`config.mk`:
```
export PLATFORM = ihp-sg13g2
export DESIGN_NAME = fb_write_arbiter
export DESIGN_NICKNAME = d
export VERILOG_FILES = /design/src/rtl/fb_write_arbiter.sv
export SDC_FILE = /design/constraint.sdc
export NUM_CORES = 1
export LEC_CHECK = 0
export BUFFER_PORTS_ARGS = -buffer_cell sg13g2_buf_2
export CAP_MARGIN = 20
export CORE_MARGIN = 25
export CORE_UTILIZATION = 53
export CTS_CLUSTER_SIZE = 4
export DETAILED_ROUTE_END_ITERATION = 12
export PLACE_DENSITY = 0.84
export SYNTH_ARGS = -nofsm -noshare
export SYNTH_HDL_FRONTEND = slang
export SYNTH_SLANG_ARGS = --single-unit
```
`constraint.sdc`:
```
create_clock -name clk -period 1.2 [get_ports clk]
set_input_delay 0.06 -clock clk [delete_from_list [all_inputs] [get_ports clk]]
set_output_delay 0.06 -clock clk [all_outputs]
set_load 0.05 [all_outputs]
```
`src/rtl/fb_write_arbiter.sv`:
```
// fb_write_arbiter: single-port framebuffer arbiter shared by scanout reads,
// buffered SPI pixel writes and a full-screen clear sequencer.
//
// Clear sequencer states:
//   state   | meaning
//   S_IDLE  | no fill in progress; clear_start is accepted here
//   S_CLEAR | filling the active area with the latched colour, raster order
//
// Port priority each cycle: scanout read, then clear, then FIFO head.
// The FIFO is held off while a clear runs so queued pixels land on top of it.
module fb_write_arbiter #(
  parameter int X_BITS   = 10,
  parameter int Y_BITS   = 10,
  parameter int H_ACTIVE = 1024,
  parameter int V_ACTIVE = 768,
  parameter int DEPTH    = 8
) (
  input  logic                     clk,
  input  logic                     reset_n,
  input  logic                     wr_valid,
  output logic                     wr_ready,
  input  logic [15:0]              wr_x,
  input  logic [15:0]              wr_y,
  input  logic [15:0]              wr_pixel,
  input  logic                     rd_req,
  input  logic [X_BITS-1:0]        rd_x,
  input  logic [Y_BITS-1:0]        rd_y,
  output logic                     rd_valid,
  output logic [15:0]              rd_data,
  input  logic                     clear_start,
  input  logic [15:0]              clear_color,
  output logic                     clear_busy,
  output logic [X_BITS+Y_BITS-1:0] mem_addr,
  output logic                     mem_we,
  output logic [15:0]              mem_wdata,
  input  logic [15:0]              mem_rdata,
  output logic [$clog2(DEPTH):0]   fifo_level,
  output logic [15:0]              drop_count,
  output logic                     write_stall
);

  localparam int AW = $clog2(DEPTH);
  localparam int AB = X_BITS + Y_BITS;
  localparam int EW = AB + 16;

  localparam logic [15:0]       H_LIM    = 16'(H_ACTIVE);
  localparam logic [15:0]       V_LIM    = 16'(V_ACTIVE);
  localparam logic [X_BITS-1:0] CX_LAST  = X_BITS'(H_ACTIVE - 1);
  localparam logic [Y_BITS-1:0] CY_LAST  = Y_BITS'(V_ACTIVE - 1);
  localparam logic [AW:0]       FULL_LVL = (AW + 1)'(DEPTH);

  localparam logic [0:0] S_IDLE  = 1'b0;
  localparam logic [0:0] S_CLEAR = 1'b1;

  logic [0:0]        state;
  logic [X_BITS-1:0] cx;
  logic [Y_BITS-1:0] cy;
  logic [15:0]       color;

  logic              ready_en;
  logic [EW-1:0]     fifo_mem [DEPTH];
  logic [AW-1:0]     wr_ptr;
  logic [AW-1:0]     rd_ptr;
  logic [AW:0]       count;
  logic [EW-1:0]     head;

  logic              full;
  logic              empty;
  logic              accept;
  logic              in_range;
  logic              push;
  logic              pop;
  logic              grant_clr;
  logic              rd_p1;

  assign full        = (count == FULL_LVL);
  assign empty       = (count == '0);
  assign wr_ready    = ready_en && !full;
  assign accept      = wr_valid && wr_ready;
  assign in_range    = (wr_x < H_LIM) && (wr_y < V_LIM);
  assign push        = accept && in_range;

  assign clear_busy  = (state == S_CLEAR);
  assign grant_clr   = clear_busy && !rd_req;
  assign pop         = !empty && !rd_req && !clear_busy;
  assign write_stall = !empty && (rd_req || clear_busy);

  assign head        = fifo_mem[rd_ptr];
  assign fifo_level  = count;
  assign rd_data     = mem_rdata;

  // Hold wr_ready low while in reset so it rises on the first free cycle.
  always_ff @(posedge clk) begin
    if (!reset_n) ready_en <= 1'b0;
    else          ready_en <= 1'b1;
  end

  // FIFO storage; contents need no reset because the pointers define validity.
  always_ff @(posedge clk) begin
    if (push) fifo_mem[wr_ptr] <= {wr_y[Y_BITS-1:0], wr_x[X_BITS-1:0], wr_pixel};
  end

  // FIFO pointers and occupancy.
  always_ff @(posedge clk) begin
    if (!reset_n) begin
      wr_ptr <= '0;
      rd_ptr <= '0;
      count  <= '0;
    end else begin
      if (push) wr_ptr <= wr_ptr + AW'(1);
      if (pop)  rd_ptr <= rd_ptr + AW'(1);
      case ({push, pop})
        2'b10:   count <= count + (AW + 1)'(1);
        2'b01:   count <= count - (AW + 1)'(1);
        default: count <= count;
      endcase
    end
  end

  // Count writes that fall outside the active area, saturating.
  always_ff @(posedge clk) begin
    if (!reset_n) begin
      drop_count <= '0;
    end else if (accept && !in_range && (drop_count != 16'hFFFF)) begin
      drop_count <= drop_count + 16'd1;
    end
  end

  // Clear sequencer: walks the active area in raster order, only on granted cycles.
  always_ff @(posedge clk) begin
    if (!reset_n) begin
      state <= S_IDLE;
      cx    <= '0;
      cy    <= '0;
      color <= '0;
    end else begin
      case (state)
        S_IDLE: begin
          if (clear_start) begin
            state <= S_CLEAR;
            cx    <= '0;
            cy    <= '0;
            color <= clear_color;
          end
        end
        S_CLEAR: begin
          if (grant_clr) begin
            if (cx == CX_LAST) begin
              cx <= '0;
              if (cy == CY_LAST) begin
                cy    <= '0;
                state <= S_IDLE;
              end else begin
                cy <= cy + Y_BITS'(1);
              end
            end else begin
              cx <= cx + X_BITS'(1);
            end
          end
        end
        default: state <= S_IDLE;
      endcase
    end
  end

  // Registered RAM port: one owner per cycle, address held when nobody uses it.
  always_ff @(posedge clk) begin
    if (!reset_n) begin
      mem_addr  <= '0;
      mem_we    <= 1'b0;
      mem_wdata <= '0;
    end else if (rd_req) begin
      mem_addr  <= {rd_y, rd_x};
      mem_we    <= 1'b0;
    end else if (grant_clr) begin
      mem_addr  <= {cy, cx};
      mem_wdata <= color;
      mem_we    <= 1'b1;
    end else if (pop) begin
      mem_addr  <= head[EW-1:16];
      mem_wdata <= head[15:0];
      mem_we    <= 1'b1;
    end else begin
      mem_we    <= 1'b0;
    end
  end

  // Read-valid pipeline: address goes out next cycle, RAM answers the one after.
  always_ff @(posedge clk) begin
    if (!reset_n) begin
      rd_p1    <= 1'b0;
      rd_valid <= 1'b0;
    end else begin
      rd_p1    <= rd_req;
      rd_valid <= rd_p1;
    end
  end

endmodule

```
### Word level (Yosys, flattened, before mapping)

Memory sizes are Yosys's and may differ from the RTL's. A register that Yosys moved wholly into a read port is not among the register bits.
Cells that the tools add are included.

| word-level totals | value |
|---|---|
| memories | 1 |
| input bits | 105 |
| bits in writable memories | 288 |
| logic and storage cells | 87 |
| output and inout bits | 77 |
| register bits | 103 |

Memory list:

| memory | depth | width | read ports | clocked after memory_dff | wr ports | line | RTL |
|---|---|---|---|---|---|---|---|
| fifo_mem | 8 | 36 | 1 | 1 | 1 | 61 | `logic [EW-1:0] fifo_mem [DEPTH];` |

| cells by class | value |
|---|---|
| reduce and logical (&&, ||, !) cells | 25 |
| mux-type cells | 26 |
| $add $sub $neg | 7 |
| eq/ne operators | 9 |
| order comparisons | 2 |
| bitwise gates (word level) | 3 |

Operators by type and width:

| operator | count |
|---|---|
| $mux 10 | 6 |
| $mux 20 | 3 |
| $pmux 10 s2 | 2 |
| $mux 16 | 2 |
| $add 10x1->10 const B | 2 |
| $eq 10x10->1 const B | 2 |
| $add 16x1->16 const B | 1 |
| $lt 16x10->1 const B | 1 |
| $lt 16x11->1 const B | 1 |
| $ne 16x16->1 const B | 1 |
| $logic_and 1x1->1 | 10 |
| $mux 1 | 9 |
| $pmux 4 s2 | 1 |
| $add 3x1->3 const B | 2 |
| $mux 3 | 2 |
| $reduce_and 2->1 | 3 |
| $logic_not 1->1 | 5 |
| $add 4x1->4 const B | 1 |
| $eq 4x4->1 const B | 1 |
| $logic_not 4->1 | 1 |
| $ne 2x1->1 const B | 2 |
| $reduce_bool 2->1 | 2 |
| $sub 4x1->4 const B | 1 |
| $not 1->1 | 3 |
| 8 further kinds | 8 |

### Longest topological paths before layout

Gate-level depths: netlist (run 1).

| logic depth | value |
|---|---|
| depth after elaboration | 7 |
| depth in mapped cells | 10 |
| depth with buffers taken out | 5 |

### Least setup slack after synthesis (run 1)

Ideal clock, no wire load.

| path | value |
|---|---|
| path type | flip-flop to flip-flop |
| start point | register drop_count[0] |
| end point | register drop_count[10] |
| library setup time | 126 ps |
| path slack | -299 ps |
| arrival | 1373 ps |
| stages on the path, launching flop included | 9 |
| cells stage by stage | dfrbpq_1 > buf_4 > and3_1 > buf_4 > nand4_1 > or4_2 > buf_4 > or3_1 > a21oi_1 |

| on the way | value |
|---|---|
| cells in the longest elaborated chain, start to end | 2 |

Ends and longest elaborated chain:

| element | line | RTL |
|---|---|---|
| start, declared | 38 | `output logic [15:0] drop_count,` |
| start signal, assigned | 125 | `drop_count <= drop_count + 16'd1;` |
| branches (longest 2 deep; another with $add 16x1->16) | n/a |  |

Several ways; the timed one is not identified.
A chain may end at the register's enable or synchronous reset.

### Final worst setup path (run 1)

| path | value |
|---|---|
| start point | register ready_en |
| end point | memory fifo_mem[7][16] (netlist bit) |

| on the way | value |
|---|---|
| cells in the longest elaborated chain, start to end | 5 |

Ends and longest elaborated chain:

| element | line | RTL |
|---|---|---|
| start, declared | 60 | `logic ready_en;` |
| start signal, assigned | 94 | `if (!reset_n) ready_en <= 1'b0;` |
| start signal, assigned | 95 | `else ready_en <= 1'b1;` |
| $logic_and 1x1->1 | 78 | `assign wr_ready = ready_en && !full;` |
| $logic_and 1x1->1 | 79 | `assign accept = wr_valid && wr_ready;` |
| $logic_and 1x1->1 | 81 | `assign push = accept && in_range;` |
| $mux 1 | 100 | `if (push) fifo_mem[wr_ptr] <= {wr_y[Y_BITS-1:0], wr_x[X_BITS-1:0], wr_pixel};` |
| $mux 1 (not written as such) | 100 |  |
| end, declared | 61 |  |

No other way between the ends.

==> results of run 1 <==
[logic make-up after synthesis]
group | synth area share [%]
mux | 25.3
flops | 56.2
simple gates | 6.25
buf+inv | 6.47
compound gates | 4.93
xor+xnor | 0.845
other cells | 0.0211
[cell type report]
class	instances	share of cell area, %
clock buffers	143	12.0
clock inverters	1	0.0147
inverters	29	0.320
multi-input cells	825	26.4
flip-flops and latches	394	39.2
tie cells	394	5.80
repair buffers	510	16.1
[worst min-delay path: cells and delay by family]
kind | cells | cell delay (ns)
buffers and inverters | 2 | 0.26
muxes | 1 | 0.16
[power breakdown]
group	internal (mW)	switching [mW]	total, mW
combinational	0.414	0.822	1.24
sequential	17.9	0.0529	18.0
clock	15.6	6.22	21.8
[state kept, by name, summed over array words and instances, names as in the netlist, 3 cells and up, named ones only]
register and flops:
drop_count 16, rd_ptr 3, fifo_level 4, color 16, mem_wdata 16, cx 10
wr_ptr 3, cy 10, mem_addr 20, fifo_mem 288
[metrics by stage]
step / hold slack, ns / setup slack (ns) / total power [mW] / cell area, um2
detailed placement: 0.120 / -0.385 / 18.9 / 39600
global route: 0.0695 / -0.388 / 41.6 / 49300
floorplan: 0.0922 / -0.178 / 18.7 / 37800
finish: 0.0899 / -0.367 / 41.0 / 49300
CTS: 0.0298 / -0.133 / 40.2 / 48300
global placement: 0.120 / -0.249 / 18.9 / 39600
[cells in the final DEF, fill, tap and decap left out, types with 10 or more instances in the layout]
cell type        n
tiehi          394
dfrbpq_1       375
mux2_1         316
buf_2          189
buf_16         182
buf_1          129
a21oi_1         81
dlygate4sd3_1   74
mux4_1          72
buf_8           68
o21ai_1         51
nand2_1         43
nor2_1          34
inv_1           29
nand2b_1        23
nand3_1         20
a22oi_1         20
nor3_1          19
dfrbpq_2        19
xnor2_1         17
a21oi_2         15
mux2_2          12
and2_1          12
nor2_2          11
buf_4           11
or3_1           10
[timing repair]
| item | in CTS | in global routing |
|---|---|---|
| pin swaps | 23 | 59 |
| endpoints found under the hold margin | 320 | 0 |
| gates resized for setup | 128 | 99 |
| hold buffers | 74 | 0 |
| setup buffers | 40 | 37 |
| endpoints found under the setup margin | 342 | 373 |
[path summary, 6_finish.rpt]
| check | cells past startpoint | slack, ns | startpoint | end |
|---|---|---|---|---|
| hold / removal | 3 | 0.09 | wr_y[9] | fifo_mem[6][35] |
| hold reg to reg | 1 | 0.26 | rd_p1 | rd_valid |
| setup reg to reg | 9 | -0.37 | ready_en | fifo_mem[7][16] |
| setup / recovery | 9 | -0.37 | ready_en | fifo_mem[7][16] |
[metal layers]
layer	vias to the layer above	wire [um]
Metal2	8176	53500
Metal4	14	13900
Metal5	-	72
Metal1	6815	-
Metal3	1424	39100
==> impl_metrics.csv, run 1 <==
group,metric,value,unit
finish,postLayoutCoreUtil,77.8,%
finish,n_fill_cell,1790,
floorplan,well_tap_count,0,
global_routing,grt_use_metal4,2.61,%
floorplan,die-height,305,um
worst_setup_path,cp-start-kind,"flip-flop",
worst_setup_path,cpMostUsedCell,"buf_16",
floorplan,coreArea,0.0633,mm2
routing,drc,0,
cts,cts_root_buf,"buf_8",
timing,worst_pin_slew,0.342,ns
floorplan,die_w,305,um
cts,cts_max_level,4,
worst_setup_path,critPathTopFamily,"buffers and inverters",
run,maxCapViolations,0,
yosys,ys_ff_latch,394,
hold_path,hold_path_class,"in -> reg",
timing,setup_viol,365,
worst_setup_path,cp_max_fo,7,
yosys,synthTopCellsByArea,"dfrbpq_1 56%, mux2_1 17%, mux4_1 8.0%",
cts,cts.sinks,394,
yosys,netlist_area,0.0344,mm2
worst_setup_path,cp.arrival,1.86,ns
finish,nNetsFinal,2375,
routing,avgRoutedWirePerCell,46.4,um
floorplan,start_util,54.3,%
power_and_ir_drop,ir_drop,0.00893,V
cts,cts_tree,"done",
yosys,yosysTopAreaCell,"dfrbpq_1",
timing,max_freq,638,MHz
routing,drtIter0Drc,1802,
yosys,avgSynthCellArea,24.2,um2
yosys,synth_top_area_share,56.2,%
finish,multi_input_area,0.0130,mm2
timing,rsz0062_at_grt,"true",
global_routing,use_metal2,35.1,%
placement,dp_cells,2012,
worst_setup_path,critPathBufInv,4,
cts,clock_path_buffers,3,
worst_setup_path,path_cells,"nand2_2 -> a21oi_2 -> buf_1 -> and4_1 -> nand3_1 -> buf_8 -> buf_16 -> buf_16 -> mux2_1",
worst_setup_path,slowest_delay,0.22,ns
timing,finClkSkew,0.0144,ns
worst_setup_path,crit_required,1.49,ns
floorplan,pin_count,182,
timing,finalWorstSetupSlack,-0.367,ns
finish,diodes,0,
worst_setup_path,crit_slowest_cell,"dfrbpq_1",
global_routing,grt_usage,13.2,%
cts,clk_latency,0.43,ns
finish,syn_to_final_growth,43.3,%
routing,num_vias,16429,
routing,firstDrtPassIters,4,
global_routing,antenna_found_initial,0,
yosys,ys_warn_count,1,
floorplan,dieArea,0.0928,mm2
global_routing,grt_max_degree,17,
cts,clkTransAtPathRegs,0.03,ns
global_routing,overflow,0,
timing,hold_viol_final,0,
cts,cts-buffers-inserted,116,
timing,fin_crit,1.57,ns
placement,io_buffers,149,
timing,drv_slew,0,
floorplan,num_rows,66,
outcome,violations,"fanout limit, setup timing",
routing,via_per_inst,7.16,
yosys,yosysMostFrequentCell,"dfrbpq_1",
timing,drv_fanout,1,
finish,fin_cells,2296,
yosys,synthCells,1421,
placement,place_congestion,0.587,
yosys,ys.flop_type,"dfrbpq_1",
outcome,status,"finished with violations",
placement,hpwl,49.7,mm
worst_setup_path,critical_path_class,"reg -> reg",
finish,regArea,0.0193,mm2
yosys,seq_area_frac_synth,56.2,%
worst_setup_path,cp-end-kind,"flip-flop",
yosys,synth.distinct_cells,39,
global_routing,grt_pass1_wl,138,mm
global_routing,use_metal3,17.4,%
timing,min_period_over_period,131,%
routing,routed_wl,107,mm
power_and_ir_drop,powerDensity,833,mW/mm2
routing,drtAntennaViolNets,0,
global_routing,gr-max-usage-layer,"Metal2",
timing,finalSetupTns,-81.71,ns
power_and_ir_drop,leakage,1490,nW
global_routing,grt_pass1_vias,15748,
yosys,synth_common_cells,"394 x dfrbpq_1, 322 x mux2_1, 103 x buf_1, 94 x a21oi_1, 72 x mux4_1",
timing,slew_headroom,86.4,%
finish,drive_above_1_share,23.3,%
(Power assumes the default switching activity.)
==> run 2: changes to the inputs <==
--- a/config.mk
+++ b/config.mk
@@ -12,6 +12,7 @@
 export CTS_CLUSTER_SIZE = 4
 export DETAILED_ROUTE_END_ITERATION = 12
 export PLACE_DENSITY = 0.84
+export SKIP_LAST_GASP = 1
 export SYNTH_ARGS = -nofsm -noshare
 export SYNTH_HDL_FRONTEND = slang
 export SYNTH_SLANG_ARGS = --single-unit
==> impl_metrics.csv, run 2 (synthesis results as in run 1) <==
group,metric,value,unit
timing,drv_slew,0,
timing,hold_viol_final,0,
finish,diodes,0,
finish,fin_cells,2302,
hold_path,hold_path_class,"in -> reg",
placement,dp_cells,2012,
timing,worst_pin_slew,0.334,ns
power_and_ir_drop,ir_drop,0.00800,V
finish,layout_common_cells,"394 x tiehi, 371 x dfrbpq_1, 312 x mux2_1, 194 x buf_16, 184 x buf_2",
cts,cts_root_buf,"buf_8",
routing,firstDrtPassIters,5,
worst_setup_path,cpMostUsedCell,"buf_16",
placement,place_congestion,0.587,
routing,routed_wl,110,mm
floorplan,start_util,54.3,%
timing,slew_headroom,86.7,%
timing,finClkSkew,0.0146,ns
global_routing,grt_pass1_wl,139,mm
finish,largest_register_ffs,288,
power_and_ir_drop,leakage,1480,nW
floorplan,dieArea,0.0928,mm2
cts,cts_tree,"done",
timing,max_freq,645,MHz
finish,drive_above_1_share,24.0,%
timing,min_period_over_period,129,%
global_routing,grt_max_degree,17,
finish,nNetsFinal,2381,
worst_setup_path,cp_max_fo,7,
timing,finalHoldWorstSlack,0.0714,ns
global_routing,grt_usage,13.4,%
outcome,violations,"fanout limit, setup timing",
floorplan,die-height,305,um
routing,drtIter0Drc,2122,
placement,io_buffers,149,
global_routing,antenna_found_initial,0,
worst_setup_path,cp-end-kind,"flip-flop",
routing,via_per_inst,7.24,
worst_setup_path,cp-start-kind,"flip-flop",
worst_setup_path,cp.arrival,1.84,ns
global_routing,overflow,0,
cts,cts_max_level,4,
finish,syn_to_final_growth,44.7,%
global_routing,grt_pass1_vias,15882,
finish,layout_commonest_cell,"tiehi",
worst_setup_path,crit_required,1.49,ns
worst_setup_path,critical_path_class,"reg -> reg",
routing,drc,0,
floorplan,pin_count,182,
floorplan,num_rows,66,
timing,finalWorstSetupSlack,-0.351,ns
finish,n_fill_cell,1750,
routing,drtAntennaViolNets,0,
cts,cts-buffers-inserted,116,
run,maxCapViolations,0,
timing,rsz0062_at_grt,"true",
timing,fin_crit,1.55,ns
floorplan,well_tap_count,0,
floorplan,die_w,305,um
finish,reg_top3,"fifo_mem (288), mem_addr (20)",
timing,setup_viol,365,
cts,clkTransAtPathRegs,0.03,ns
power_and_ir_drop,powerDensity,827,mW/mm2
routing,num_vias,16660,
worst_setup_path,crit_slowest_cell,"dfrbpq_2",
worst_setup_path,slowest_delay,0.18,ns
timing,drv_fanout,1,
floorplan,coreArea,0.0633,mm2
cts,cts.sinks,394,
worst_setup_path,critPathBufInv,4,
routing,avgRoutedWirePerCell,47.6,um
finish,regMostFlops,"fifo_mem",
cts,clock_path_buffers,3,
worst_setup_path,critPathTopFamily,"buffers and inverters",
placement,hpwl,49.7,mm
cts,clk_latency,0.43,ns
outcome,status,"finished with violations",
worst_setup_path,path_cells,"nor2b_2 -> a21oi_2 -> buf_1 -> and4_1 -> nand3_1 -> buf_8 -> buf_16 -> buf_16 -> mux2_1",
==> run 2: metrics by stage <==
| step | setup slack, ns | power (mW) | instance area [um2] | util (%) | TNS, ns |
|---|---|---|---|---|---|
| finish | -0.351 | 41.1 | 49700 | 78.5 | -81.82 |
| floorplan | -0.178 | 18.7 | 37800 | - | -28.51 |
| CTS | -0.133 | 40.2 | 48300 | 76.2 | -20.55 |
| global route | -0.422 | 41.6 | 49700 | 78.5 | -103.45 |
| detailed placement | -0.385 | 18.9 | 39600 | 62.5 | -63.49 |
| global placement | -0.249 | 18.9 | 39600 | 62.5 | -53.64 |
==> run 2: final timing paths <==
kind,start,to,slack (ns),depth (start not counted)
hold reg to reg,rd_p1,rd_valid,0.26,1
setup reg to reg,fifo_level[3],fifo_mem[7][16],-0.35,9
hold / removal,wr_y[8],fifo_mem[2][34],0.07,3
setup / recovery,fifo_level[3],fifo_mem[7][16],-0.35,9
==> run 2: worst register-to-register path, delay by kind of cell, from the launching register on <==
kind / cells / stage delay, ns
AND/OR/NAND/NOR: 3 / 0.43
AO/OA/AOI/OAI: 1 / 0.18
buffers and inverters: 4 / 0.46
flip-flops: 1 / 0.18
multiplexers: 1 / 0.16
==> run 2: repair_timing <==
action | in CTS | in global routing
setup endpoints to repair | 342 | 371
pin swaps | 22 | 60
resized for setup | 125 | 151
setup buffers | 40 | 52
hold buffers | 74 | 0
cloned | 0 | 0
hold endpoints to repair | 320 | 0
==> run 2: cell type report <==
class	count	area [um2]	share of cell area [%]
inverter	29	158	0.317
tie	394	2860	5.75
sequential	394	19300	38.9
clock buffer	143	5930	11.9
timing repair buffer	516	8390	16.9
clock inverter	1	7.26	0.0146
multi-input combinational	825	13100	26.2
==> run 2: report_power, final <==
part	internal (mW)	switching (mW)
combinational	0.395	0.835
clock	15.6	6.30
sequential	17.9	0.0581
==> run 2: routing by layer <==
metal / GRT usage, % / wire length, um
Metal5: 0.107 / 274
Metal4: 2.57 / 14100
Metal3: 17.6 / 40300
Metal2: 35.4 / 54800
==> run 3: changes to the inputs <==
--- a/config.mk
+++ b/config.mk
@@ -5,8 +5,10 @@
 export SDC_FILE = /design/constraint.sdc
 export NUM_CORES = 1
 export LEC_CHECK = 0
+export ABC_AREA = 1
 export BUFFER_PORTS_ARGS = -buffer_cell sg13g2_buf_2
 export CAP_MARGIN = 20
+export CORE_ASPECT_RATIO = 1.25
 export CORE_MARGIN = 25
 export CORE_UTILIZATION = 53
 export CTS_CLUSTER_SIZE = 4
==> impl_metrics.csv, run 3 <==
group,metric,value,unit
global_routing,grt_max_degree,17,
floorplan,pin_count,182,
global_routing,antenna_found_initial,0,
yosys,netlist_area,0.0343,mm2
outcome,status,"finished with violations",
timing,slew_headroom,66.2,%
yosys,ys.flop_type,"dfrbpq_1",
global_routing,overflow,0,
yosys,synthCells,2148,
worst_setup_path,cp-start-kind,"input port",
finish,layout_commonest_cell,"o21ai_1",
routing,via_per_inst,8.26,
timing,min_period_over_period,216,%
power_and_ir_drop,leakage,1290,nW
routing,route.metal4.wl,47.5,mm
finish,reg_top3,"fifo_mem (288), mem_addr (20)",
worst_setup_path,crit_required,1.36,ns
worst_setup_path,critical_path_class,"in -> reg",
placement,io_buffers,149,
routing,num_vias,26656,
finish,nNetsFinal,3301,
floorplan,coreArea,0.0635,mm2
timing,fin_crit,2.60,ns
placement,detailedPlace.worstSlack,-0.376,ns
yosys,yosysTopAreaCell,"dfrbpq_1",
floorplan,num_rows,74,
timing,finalSetupTns,-391.51,ns
routing,wl_metal2,64.6,mm
finish,layout_common_cells,"399 x o21ai_1, 394 x tiehi, 377 x dfrbpq_1, 266 x buf_16, 233 x nand2_2",
power_and_ir_drop,ir_drop,0.0313,V
cts,clkTransAtPathRegs,0.02,ns
cts,cts-buffers-inserted,116,
timing,drv_fanout,1,
finish,n_fill_cell,934,
timing,finClkSkew,0.0400,ns
finish,diodes,0,
floorplan,die-height,335,um
hold_path,min_delay_path_depth,3,
outcome,violations,"fanout limit, setup timing",
yosys,synth_top_area_share,56.2,%
placement,hpwl,58.3,mm
worst_setup_path,cp.arrival,2.75,ns
finish,largest_register_ffs,288,
finish,multi_input_area,0.0139,mm2
floorplan,dieArea,0.0929,mm2
routing,wl_metal3,68.3,mm
cts,cts_root_buf,"buf_16",
routing,drc,0,
finish,regArea,0.0193,mm2
cts,cts_tree,"done",
yosys,synthTopCellsByArea,"dfrbpq_1 56%, o21ai_1 11%, nand2_1 7.4%",
timing,hold_viol_final,0,
floorplan,start_util,54.1,%
routing,routed_wl,186,mm
cts,clock_path_buffers,3,
yosys,synth.distinct_cells,31,
worst_setup_path,r2r_cells,13,
routing,drtIter0Drc,4865,
yosys,yosysMostFrequentCell,"o21ai_1",
timing,setup_viol,390,
global_routing,grt_usage,20.7,%
worst_setup_path,cp-end-kind,"flip-flop",
floorplan,die_w,278,um
yosys,ys_warn_count,1,
timing,finalWorstSetupSlack,-1.40,ns
power_and_ir_drop,powerDensity,896,mW/mm2
routing,drtAntennaViolNets,0,
routing,avgRoutedWirePerCell,57.7,um
global_routing,grt_pass1_vias,23012,
timing,worst_pin_slew,0.847,ns
routing,firstDrtPassIters,6,
yosys,avgSynthCellArea,16.0,um2
floorplan,well_tap_count,0,
timing,max_freq,385,MHz
yosys,ys_ff_latch,394,
worst_setup_path,cp_max_fo,7,
timing,rsz0062_at_grt,"true",
finish,regMostFlops,"fifo_mem",
yosys,seq_area_frac_synth,56.2,%
timing,drv_slew,0,
yosys,synth_common_cells,"399 x o21ai_1, 394 x dfrbpq_1, 350 x nand2_1, 173 x nand3_1, 156 x nand2b_1",
cts,clk_latency,0.37,ns
cts,cts.sinks,394,
placement,place_congestion,0.555,
run,maxCapViolations,0,
cts,cts_max_level,4,
global_routing,grt_pass1_wl,211,mm
finish,syn_to_final_growth,63.4,%
hold_path,hold_path_class,"in -> reg",
finish,drive_above_1_share,31.5,%
run 3: cell types whose count changed after synthesis, sizes merged, moves of 12 or more:
cell	before	now
a22oi	20	43
nand3	20	173
mux2	328	18
o21ai	51	399
nand2	50	369
buf	172	184
a21oi	96	125
inv	29	151
nand2b	23	156
mux4	72	0
run 3: worst max-delay path, cell delays in order:
cell	delay (ns)
buf_2	0.07
nor4_1	0.69
nand4_1	0.68
nor2_2	0.22
buf_8	0.14
buf_8	0.08
buf_8	0.07
nand3_1	0.09
buf_4	0.14
buf_16	0.09
buf_16	0.08
buf_16	0.08
o21ai_1	0.25
run 3: report_power, final:
| group | switching (mW) | internal (mW) | total (mW) |
|---|---|---|---|
| logic | 5.57 | 3.04 | 8.61 |
| clock network | 7.19 | 15.7 | 22.9 |
| registers | 0.302 | 18.4 | 18.7 |
run 3: timing repair:
action,CTS,global route
setup buffers,161,132
setup endpoints to repair,368,388
resized for setup,500,368
pin swaps,55,80
hold endpoints to repair,31,0
cloned,0,0
hold buffers,31,0
run 3: cell type report:
cell class	count	area share, %
clock buffer	149	10.7
timing repair buffer	721	23.4
clock inverter	1	0.0129
sequential	394	34.5
tie	394	5.10
inverter	151	1.64
multi-input combinational	1418	24.7
run 3: cells by family after synthesis:
group                     share of synthesized area [%]
DFF                                                56.2
AOI/OAI and AO/OA                                  15.6
other                                            0.0211
muxes                                             0.951
and+or+nand+nor                                    19.7
buffers and inverters                              7.05
xor gates and xnor gates                          0.423
run 3: metrics by stage:
stage	area (um2)	hold WS, ns	util, %	power, mW	cells
final	56100	0.0198	88.3	50.3	3228
after global routing	56100	-0.0640	88.3	50.3	3228
after CTS	53300	0.00316	83.8	46.4	3198
after detailed placement	41300	0.120	65.0	23.9	2876
after global placement	41300	0.120	65.0	23.8	2875
after floorplan	38300	0.0922	-	21.8	2541
run 3: final timing paths:
kind                         from         endpoint  slack (ns)
setup reg to reg    drop_count[1]   drop_count[12]       -1.17
hold / removal            rd_y[3]     mem_addr[13]        0.02
setup / recovery         wr_x[10]   fifo_mem[5][8]       -1.40
hold reg to reg   fifo_mem[6][27]  fifo_mem[6][27]        0.30
run 3: metal layers:
layer	vias up	part of all wire (%)	GRT usage [%]
Metal2	12283	35	49.5
Metal1	9215	-	-
Metal5	-	3.1	0.523
Metal4	624	26	9.27
Metal3	4534	37	26.9
